## src/rtl/uart_tx_arbiter.sv

```systemverilog
// Round-robin arbiter sharing one UART transmitter among NUM_REQ byte requesters.
// Optional frame watchdog is built when UART_ARB_WDOG_EN is defined.
module uart_tx_arbiter #(
  parameter int NUM_REQ     = 4,
  parameter int DATA_BITS   = 8,
  parameter int GAP_CYCLES  = 0,
  parameter int WDOG_CYCLES = 200000,
  localparam int GW = (NUM_REQ > 1) ? $clog2(NUM_REQ) : 1
) (
  input  logic                           clk,
  input  logic                           rst_n,
  input  logic [NUM_REQ-1:0]             req_valid,
  input  logic [NUM_REQ*DATA_BITS-1:0]   req_data,
  output logic [NUM_REQ-1:0]             req_ready,
  output logic                           tx_start,
  output logic [DATA_BITS-1:0]           tx_byte,
  input  logic                           tx_done,
  output logic                           busy,
  output logic [GW-1:0]                  grant_id
`ifdef UART_ARB_WDOG_EN
  ,
  output logic                           wdog_err
`endif
);

  localparam logic [1:0] IDLE  = 2'd0;
  localparam logic [1:0] START = 2'd1;
  localparam logic [1:0] WAIT  = 2'd2;
  localparam logic [1:0] GAP   = 2'd3;

  localparam int GCW = (GAP_CYCLES > 0) ? $clog2(GAP_CYCLES + 1) : 1;

  logic [1:0]           state;
  logic [GW-1:0]        last_grant;
  logic [GW-1:0]        sel_id;
  logic [GCW-1:0]       gap_cnt;
  logic                 frame_end;
  logic                 wdog_hit;
  logic [DATA_BITS-1:0] req_bytes [NUM_REQ];

  for (genvar i = 0; i < NUM_REQ; i++) begin : g_unpack
    assign req_bytes[i] = req_data[i*DATA_BITS +: DATA_BITS];
  end

  // Scan downward so the candidate closest after last_grant is written last and wins.
  always_comb begin
    logic [GW-1:0] cand;
    // NOTE: every always_comb output gets a default first so no path leaves it unassigned (no latch).
    sel_id = '0;
    cand   = '0;
    for (int k = NUM_REQ; k >= 1; k--) begin
      cand = GW'((int'(last_grant) + k) % NUM_REQ);
      if (req_valid[cand]) sel_id = cand;
    end
  end

`ifdef UART_ARB_WDOG_EN
  localparam int WCW = (WDOG_CYCLES > 1) ? $clog2(WDOG_CYCLES) : 1;

  logic [WCW-1:0] wdog_cnt;

  assign wdog_hit = (state == WAIT) && (wdog_cnt == WCW'(WDOG_CYCLES - 1));

  // tx_done on the limit cycle closes the frame normally and suppresses the error.
  always_ff @(posedge clk or negedge rst_n) begin
    if (!rst_n) begin
      wdog_cnt <= '0;
      wdog_err <= 1'b0;
    end else begin
      wdog_err <= wdog_hit && !tx_done;
      if (state == START)     wdog_cnt <= '0;
      else if (state == WAIT) wdog_cnt <= wdog_cnt + WCW'(1);
    end
  end
`else
  assign wdog_hit = 1'b0;
`endif

  assign frame_end = (state == WAIT) && (tx_done || wdog_hit);

  always_ff @(posedge clk or negedge rst_n) begin
    if (!rst_n) begin
      state      <= IDLE;
      tx_byte    <= '0;
      grant_id   <= '0;
      last_grant <= GW'(NUM_REQ - 1);
      gap_cnt    <= '0;
    end else begin
      // NOTE: non-blocking assignments so every register updates from pre-edge values.
      case (state)
        IDLE: begin
          if (|req_valid) begin
            tx_byte  <= req_bytes[sel_id];
            grant_id <= sel_id;
            state    <= START;
          end
        end
        START: state <= WAIT;
        WAIT: begin
          if (frame_end) begin
            last_grant <= grant_id;
            gap_cnt    <= GCW'(GAP_CYCLES);
            state      <= (GAP_CYCLES == 0) ? IDLE : GAP;
          end
        end
        default: begin
          gap_cnt <= gap_cnt - GCW'(1);
          if (gap_cnt <= GCW'(1)) state <= IDLE;
        end
      endcase
    end
  end

  assign tx_start = (state == START);
  assign busy     = (state != IDLE);

  always_comb begin
    req_ready = '0;
    if (state == START) req_ready[grant_id] = 1'b1;
  end

endmodule

```

## config.mk

```make
export PLATFORM = asap7
export DESIGN_NAME = uart_tx_arbiter
export DESIGN_NICKNAME = d
export VERILOG_FILES = /design/src/rtl/uart_tx_arbiter.sv
export SDC_FILE = /design/constraint.sdc
export NUM_CORES = 1
export LEC_CHECK = 0
export BUFFER_PORTS_ARGS = -buffer_cell BUFx2_ASAP7_75t_R
export CAP_MARGIN = 20
export CORE_MARGIN = 0.75
export CORE_UTILIZATION = 40
export CORNER = TC
export DETAILED_ROUTE_END_ITERATION = 10
export MAX_ROUTING_LAYER = M5
export PLACE_DENSITY = 0.7
export SYNTH_ARGS = -nofsm -noshare
export SYNTH_HDL_FRONTEND = slang
export SYNTH_SLANG_ARGS = --single-unit
```

## constraint.sdc

```tcl
# times in ps, capacitances in fF
create_clock -name clk -period 410 [get_ports clk]
set_input_delay 41 -clock clk [delete_from_list [all_inputs] [get_ports clk]]
set_output_delay 41 -clock clk [all_outputs]
set_load 1 [all_outputs]
```

==> results of run 1 <==
[layer usage]
layer	GRT usage [%]	share of wire, %
M2	14.4	36
M3	15.1	50
M4	2.44	5.8
M5	4.25	7.7
M6	-	0
M7	-	0
[how the worst max path moves through the flow]
| stage | start | cells past startpoint | end | slack [ps] |
|---|---|---|---|---|
| 2_1_floorplan | last_grant[1] | 8 | tx_byte[0] | 140 |
| 3_5_place_dp | last_grant[1] | 6 | tx_byte[0] | 93 |
| 5_1_grt | last_grant[1] | 6 | tx_byte[3] | 81 |
| 6_report | last_grant[1] | 6 | tx_byte[5] | 95 |
| 3_3_place_gp | last_grant[1] | 6 | tx_byte[0] | 105 |
| 4_1_cts | last_grant[1] | 6 | tx_byte[3] | 94 |
[report_power, final]
group | internal (uW) | switching [uW] | total, uW
clock | 15.6 | 12.9 | 28.5
combinational | 85.0 | 83.1 | 168
sequential | 71.4 | 19.1 | 90.5
total | 172 | 115 | 287
[flip-flops by register name, indices dropped and copies added, names as in the netlist]
name and count:
tx_byte 8, last_grant 2, state 2, grant_id 2
[worst register-to-register path: cells and delay by family (launching register included)]
kind / cells / stage delay (ps)
AOI/OAI and AO/OA: 4 / 163
DFF: 1 / 89
and+or+nand+nor: 2 / 48
[cell families after synthesis]
family                 count (synthesis)  synth area share [%]
other                                  1                 0.291
buffers and inverters                 26                  11.3
DFF                                   14                  35.3
AOI/OAI and AO/OA                     34                  25.9
and+or+nand+nor                       45                  27.2
[cell type report]
type	count	share of cell area, %
clock buffer	4	1.90
inverter	21	4.51
multi-input combinational	79	38.6
sequential	14	25.6
tap	44	6.20
tie	14	2.96
timing repair buffer	57	20.2
[through the flow]
step / utilization, % / power, uW / setup WS, ps
final: 57.1 / 287 / 94.8
after global routing: 57.1 / 303 / 81.0
after CTS: 57.1 / 290 / 93.9
after detailed placement: 55.8 / 262 / 93.4
after global placement: 55.8 / 258 / 105
after floorplan: - / 230 / 140
[Yosys cell counts, types with 2 or more instances]
| cell type | count |
|---|---|
| OR3x1 | 2 |
| AND3x1 | 5 |
| OR4x1 | 2 |
| OR2x2 | 2 |
| OA21x2 | 3 |
| BUFx6f | 3 |
| INVx1 | 20 |
| AO32x1 | 6 |
| DFFASRHQNx1 | 14 |
| AND2x2 | 16 |
| AOI21x1 | 10 |
| AO21x1 | 9 |
| NAND2x1 | 16 |
| AO221x1 | 3 |
==> impl_metrics.csv, run 1 <==
group,metric,value,unit
global_route,grt_first_pass_wirelength,550,um
sta,fin_crit,315,ps
global_route,grt_max_degree,17,
synthesis,ys_seq_area_share,35.3,%
clock_network,cts_sinks,14,
synthesis,yosysWarningCount,1,
die,core-area,36.2,sq um
layout,fillers,199,
clock_network,cts_setup_buffers,0,
clock_network,cts_resized,0,
sta,worst_pin_slew,140,ps
critical_path,cp_top_family,"compound AO/OA/AOI/OAI gates",
sta,slew-limit-headroom,56.4,%
synthesis,netlist_area,15.0,sq um
synthesis,synth-main-ff-cell,"DFFASRHQNx1",
pwr,leakage,0.0137,uW
clock_network,clock_latency,42,ps
sta,fin_skew,3.39,ps
critical_path,cp_max_fo,16,
detailed_routing,wl_m3,162,um
layout,multi_input_area,7.99,sq um
sta,clock.fmax,3170,MHz
die,die_area,58.3,sq um
detailed_routing,antenna_left,0,
clock_network,clock_tree.root_cell,"BUFx2",
layout,final_cell_mix,"BUFx2, INVx1, NAND2x1, AND2x2",
clock_network,cts_tree,"built",
synthesis,synth-async-reset-ratio,100,%
synthesis,yosys.area.top_type,"DFFASRHQNx1",
critical_path,cp_slowest_cell,"DFFASRHQNx1",
detailed_routing,drc_errors,0,
critical_path,critPathArrivalTime,341,ps
critical_path,r2r_cells,6,
die,rows,22,
detailed_routing,wl,326,um
critical_path,cp_num_buf_inv,0,
synthesis,synth.area.top_cells,"DFFASRHQNx1, AND2x2, NAND2x1, AOI21x1, INVx1",
die,dieWidth,7.63,um
global_route,grt_usage,9.63,%
synthesis,synth-seq-cells,14,
place,routabilityCongestion,0.549,
layout,fin_area,20.7,sq um
detailed_routing,viasPerCell,5.67,
place,portBuffers,54,
die,die_h,7.63,um
pwr,irDropWorstVdd,0.00302,V
detailed_routing,drtIter0Drc,3,
die,io_pins,55,
clock_network,numCtsBuffers,3,
layout,finalNonFillerCells,233,
sta,finalMaxSlewViolations,0,
global_route,grt_pass1_vias,1373,
synthesis,syn_inst,120,
synthesis,syn_avg_cell_area,0.125,sq um
worst_hold_path,hp-class,"in2async",
critical_path,end_kind,"flop",
synthesis,synthDistinctLibCells,23,
critical_path,rr_endpoint,"tx_byte[5]",
critical_path,rrSetupSlack,95,ps
critical_path,cp_common_cell,"NAND2x1",
critical_path,reg2reg_from,"last_grant[1]",
layout,finalNetCount,229,
critical_path,cp_cell_sequence,"NAND2x1 > AO22x1 > AO221x1 > NAND2x1 > AO32x1 > AOI21x1",
detailed_routing,wl_per_cell,1.40,um
sta,setup_viol_count_final,0,
critical_path,start_kind,"flop",
clock_network,clkTransAtPathRegs,25,ps
die,start_util,41.5,%
place,dpl.cell_count,228,
detailed_routing,drtPass1Iterations,4,
detailed_routing,m4_length,19,um
clock_network,hold_buffers,1,
pwr,power_density,13900,nW/um^2
critical_path,path_class,"reg2reg",
layout,register_area,5.31,sq um
clock_network,htree_levels,1,
synthesis,yosysTopAreaCellShare,35.3,%
flow_run,drv_cap,0,
detailed_routing,vias,1320,
sta,whs,14.4,ps
clock_network,clock_path_buffers,2,
sta,rsz0062_at_grt,"false",
detailed_routing,drt-m2-wl,118,um
critical_path,max_stage_delay,89,ps
global_route,grt_overflow,0,
sta,hold_violations,0,
critical_path,cp.required,435,ps
place,place_hpwl,269,um
outcome,status,"finished, final reports clean",
sta,setup_tns,0,ps
place,place_area,20.2,sq um
layout,final_common_cell,"BUFx2",
layout,diodes,0,
layout,drive_above_1_share,45.0,%
layout,syn_to_final_growth,37.6,%
sta,finalCritPeriodShare,76.9,%
No activity file was read; power rests on OpenSTA's default activity.
==> run 2: changes to the inputs <==
Settings changed: ABC_AREA set to 1, PLACE_DENSITY 0.7 to 0.67.
Clock period 410 ps to 300 ps, I/O delays scaled along.
==> impl_metrics.csv, run 2 <==
group,metric,value,unit
outcome,status,"finished with violations",
outcome,violations,"setup timing",
critical_path,cp_top_family,"compound AO/OA/AOI/OAI gates",
global_route,grt_pass1_vias,1767,
clock_network,cts_sinks,14,
sta,fin_ws,-17.8,ps
layout,finalNetCount,311,
detailed_routing,wl_per_cell,1.32,um
critical_path,cp_cell_sequence,"BUFx3 > BUFx6f > OAI21x1 > NOR2x1 > NOR2x1 > NAND2x2 > AOI21x1 > NOR2x2 > BUFx6f > AOI21x1 > OAI21x1 > AOI21x1",
synthesis,yosysMostFrequentCell,"INVx1",
critical_path,cp_num_buf_inv,3,
synthesis,synth-seq-cells,14,
clock_network,clkTransAtPathRegs,28,ps
critical_path,cp_slowest_cell,"DFFASRHQNx1",
global_route,grtUsagem4,2.34,%
synthesis,syn_avg_cell_area,0.113,sq um
clock_network,numCtsBuffers,3,
sta,fin_skew,3.07,ps
synthesis,netlist_area,20.3,sq um
synthesis,ys_seq_area_share,26.1,%
layout,syn_to_final_growth,41.3,%
clock_network,clock_path_buffers,2,
synthesis,synthDistinctLibCells,26,
layout,diodes,0,
critical_path,critPathArrivalTime,344,ps
sta,setup_viol_count_final,9,
detailed_routing,m4_length,34,um
sta,hold_violations,0,
place,dpl.cell_count,309,
synthesis,synthTopCellsByCount,"INVx1, AOI21x1, OAI21x1",
detailed_routing,antenna_left,0,
detailed_routing,wl_m3,197,um
critical_path,end_kind,"flop",
sta,finalCritPeriodShare,106,%
detailed_routing,drtPass1Iterations,2,
layout,fin_util,57.8,%
critical_path,cp_common_cell,"AOI21x1",
global_route,grt_overflow,0,
die,die_h,8.63,um
critical_path,start_kind,"flop",
die,rows,26,
global_route,m3_usage,14.3,%
place,pre_cts_slack,-23.9,ps
die,io_pins,55,
detailed_routing,vias,1769,
clock_network,htree_levels,1,
place,place_hpwl,355,um
sta,setup_tns,-124,ps
die,die_area,74.4,sq um
global_route,grt_first_pass_wirelength,741,um
clock_network,clock_tree.root_cell,"BUFx2",
sta,rsz0062_at_grt,"true",
critical_path,max_stage_delay,65,ps
synthesis,yosys.area.top_type,"DFFASRHQNx1",
synthesis,syn_inst,179,
layout,largest_register_ff_count,8,
global_route,grt_use_m2,17.9,%
sta,worst_pin_slew,77.9,ps
synthesis,yosysWarningCount,1,
sta,clock.fmax,3150,MHz
place,portBuffers,54,
detailed_routing,wl,427,um
die,start_util,40.9,%
layout,top_register,"tx_byte",
synthesis,synth-main-ff-cell,"DFFASRHQNx1",
global_route,top_usage_layer,"M2",
sta,fin_crit,318,ps
sta,finalMaxSlewViolations,0,
die,dieWidth,8.63,um
synthesis,synth-async-reset-ratio,100,%
layout,finalNonFillerCells,323,
worst_hold_path,hp-class,"in2async",
critical_path,path_class,"reg2reg",
layout,final_common_cell,"BUFx2",
layout,final_cell_mix,"BUFx2, INVx1, AOI21x1",
layout,drive_above_1_share,38.4,%
critical_path,rrSetupSlack,-18,ps
die,core-area,49.7,sq um
flow_run,drv_cap,0,
detailed_routing,drtIter0Drc,11,
detailed_routing,drt-m2-wl,177,um
clock_network,clock_latency,43,ps
place,routabilityCongestion,0.644,
detailed_routing,viasPerCell,5.48,
detailed_routing,drc_errors,0,
critical_path,cp_max_fo,8,
clock_network,cts_tree,"built",
synthesis,synth.area.top_cells,"DFFASRHQNx1, AOI21x1, OAI21x1, INVx1, NOR2x1",
global_route,grt_usage,9.83,%
sta,slew-limit-headroom,75.7,%
synthesis,yosysTopAreaCellShare,26.1,%
global_route,grt_max_degree,15,
critical_path,cp.required,326,ps
run 2: cell families after synthesis:
logic type	count (synthesis)	share of synthesized area (%)
flops	14	26.1
xor+xnor	2	1.58
other cells	1	0.215
buf+inv	54	14.0
simple gates	42	21.3
compound gates	66	36.8
run 2: metal layers:
metal	part of all wire (%)	vias to the layer above
M1	-	730
M2	41	910
M3	46	99
M4	8.0	30
M5	4.2	0
M6	0	0
M7	0	-
run 2: path summary, 6_finish.rpt:
check,startpoint,endpoint,cells past startpoint
setup / recovery,last_grant[0],tx_byte[5],12
hold / removal,rst_n,tx_byte[2],2
setup reg to reg,last_grant[0],tx_byte[5],12
hold reg to reg,tx_byte[2],tx_byte[2],3
max in group asynchronous,rst_n,last_grant[0],2
min in group clk,req_data[27],tx_byte[3],3
run 2: worst register-to-register path: stages, from the launching register on:
cell and delay [ps]:
DFFASRHQNx1 65, BUFx3 26, BUFx6f 23, OAI21x1 20
NOR2x1 15, NOR2x1 22, NAND2x2 14, AOI21x1 26
NOR2x2 22, BUFx6f 26, AOI21x1 16, OAI21x1 14
AOI21x1 13
run 2: repair_timing:
item / CTS / global route
hold buffers: 1 / 0
gates resized for setup: 2 / 1
pin swaps: 8 / 3
setup buffers: 8 / 0
endpoints found under the setup margin: 9 / 10
gates cloned: 1 / 0
hold endpoints to repair: 14 / 0
run 2: cell type report:
cell class / count / area (sq um)
clock buffer: 4 / 0.394
multi-input combinational: 110 / 12.2
fill: 298 / 21.0
sequential: 14 / 5.31
tap: 52 / 1.52
inverter: 49 / 2.20
timing repair buffer: 80 / 6.43
tie: 14 / 0.612
run 2: through the flow:
stage                     cell area (sq um)  hold slack (ps)
final                                  28.7             3.65
after floorplan                        21.0             3.33
after global placement                 27.4             39.3
after detailed placement               27.4             40.8
after CTS                              28.7             3.50
after global routing                   28.7             2.05
Power of run 2 is not shown: default switching activity piles up to over one toggle a cycle in this logic, so the estimate is an artifact.
==> run 3: changes to the inputs <==
Settings changed: CTS_BUF_LIST set to BUFx4_ASAP7_75t_R.
==> impl_metrics.csv, run 3 (synthesis gave the netlist of run 2 again) <==
group,metric,value,unit
critical_path,cp_top_family,"compound AO/OA/AOI/OAI gates",
detailed_routing,m4_length,36,um
die,start_util,40.9,%
critical_path,end_kind,"flop",
critical_path,critPathArrivalTime,349,ps
place,dpl.cell_count,309,
clock_network,clock_tree.root_cell,"BUFx4",
detailed_routing,drtIter0Drc,26,
detailed_routing,antenna_left,0,
detailed_routing,drt-m2-wl,174,um
flow_run,drv_cap,0,
sta,clock.fmax,3160,MHz
critical_path,cp_cell_sequence,"BUFx3 > BUFx6f > OAI21x1 > NOR2x1 > NOR2x1 > NAND2x2 > AOI21x1 > NOR2x2 > BUFx6f > AOI21x1 > OAI21x1 > AOI21x1",
sta,fin_crit,316,ps
clock_network,clock_path_buffers,2,
critical_path,max_stage_delay,63,ps
detailed_routing,wl_m3,201,um
die,die_area,74.4,sq um
detailed_routing,wl,432,um
critical_path,path_class,"reg2reg",
die,core-area,49.7,sq um
global_route,grt_first_pass_wirelength,751,um
detailed_routing,wl_per_cell,1.33,um
sta,setup_viol_count_final,9,
die,io_pins,55,
detailed_routing,vias,1766,
place,place_hpwl,355,um
outcome,status,"finished with violations",
layout,finalNonFillerCells,326,
critical_path,cp_common_cell,"AOI21x1",
global_route,grt_max_degree,10,
critical_path,cp_slowest_cell,"DFFASRHQNx1",
place,portBuffers,54,
clock_network,clkTransAtPathRegs,19,ps
sta,worst_pin_slew,77.8,ps
place,routabilityCongestion,0.644,
die,dieWidth,8.63,um
clock_network,cts_tree,"built",
layout,diodes,0,
critical_path,cp.required,333,ps
detailed_routing,drc_errors,0,
outcome,violations,"setup timing",
worst_hold_path,hp-class,"in2reg",
sta,fin_ws,-16.3,ps
sta,slew-limit-headroom,75.7,%
sta,fin_skew,2.03,ps
sta,hold_violations,0,
layout,syn_to_final_growth,42.2,%
clock_network,numCtsBuffers,3,
layout,drive_above_1_share,39.1,%
layout,fillers,293,
layout,top_register,"tx_byte",
clock_network,cts_sinks,14,
critical_path,start_kind,"flop",
clock_network,htree_levels,1,
layout,final_cell_mix,"BUFx2, INVx1, AOI21x1",
critical_path,cp_max_fo,8,
layout,largest_register_ff_count,8,
global_route,grt_pass1_vias,1780,
die,rows,26,
clock_network,clock_latency,50,ps
detailed_routing,viasPerCell,5.42,
global_route,grt_usage,10.0,%
die,die_h,8.63,um
layout,fin_util,58.2,%
global_route,grt_overflow,0,
layout,final_common_cell,"BUFx2",
sta,finalCritPeriodShare,105,%
layout,finalNetCount,314,
critical_path,cp_num_buf_inv,3,
detailed_routing,drtPass1Iterations,2,
place,pre_cts_slack,-23.9,ps
sta,finalMaxSlewViolations,0,
sta,rsz0062_at_grt,"true",
## run 3: repair_timing
| action | in CTS | in global routing |
|---|---|---|
| pin swaps | 8 | 3 |
| setup buffers | 8 | 0 |
| setup endpoints to repair | 9 | 10 |
| endpoints found under the hold margin | 14 | 1 |
| cloned | 1 | 0 |
| gates resized for setup | 2 | 1 |
| hold buffers | 3 | 1 |
## run 3: per-stage QoR
step,TNS [ps],hold WS (ps),cell area [sq um]
floorplan,-380,3.33,21.0
global placement,-132,39.3,27.4
detailed placement,-167,40.8,27.4
CTS,-88.4,0.0101,28.8
global route,-253,0.524,28.9
finish,-111,0.0989,28.9
## run 3: worst reg2reg max path, stage delays in order (launching register included)
cell	delay, ps
DFFASRHQNx1	63
BUFx3	26
BUFx6f	23
OAI21x1	20
NOR2x1	15
NOR2x1	22
NAND2x2	14
AOI21x1	26
NOR2x2	22
BUFx6f	26
AOI21x1	16
OAI21x1	14
AOI21x1	13
## run 3: area by class of cell
cell class / count / area [sq um] / share of cell area [%]
Clock buffer: 3 / 0.306 / 1.06
Clock inverter: 1 / 0.0583 / 0.202
Inverter: 49 / 2.20 / 7.62
Multi-Input combinational cell: 110 / 12.2 / 42.4
Sequential cell: 14 / 5.31 / 18.4
Tap cell: 52 / 1.52 / 5.25
Tie cell: 14 / 0.612 / 2.12
Timing Repair Buffer: 83 / 6.65 / 23.0
## run 3: path summary, 6_finish.rpt
check | from | end | slack [ps] | cells past startpoint
max in group asynchronous | rst_n | tx_byte[6] | 242 | 4
min in group asynchronous | rst_n | grant_id[0] | 4 | 3
worst min register to register | tx_byte[2] | tx_byte[2] | 70 | 3
worst max register to register | last_grant[0] | tx_byte[5] | -16 | 12
worst min-delay path | req_data[27] | tx_byte[3] | 0.1 | 3
worst max-delay path | last_grant[0] | tx_byte[5] | -16 | 12
## run 3: metal layers
layer	share of wire [%]	GRT usage (%)	vias up
M7	0	-	-
M6	0	-	0
M5	4.4	2.52	0
M4	8.3	2.34	29
M3	47	14.8	104
M2	40	17.8	897
M1	-	-	736
Power of run 3 is left out for the same reason.
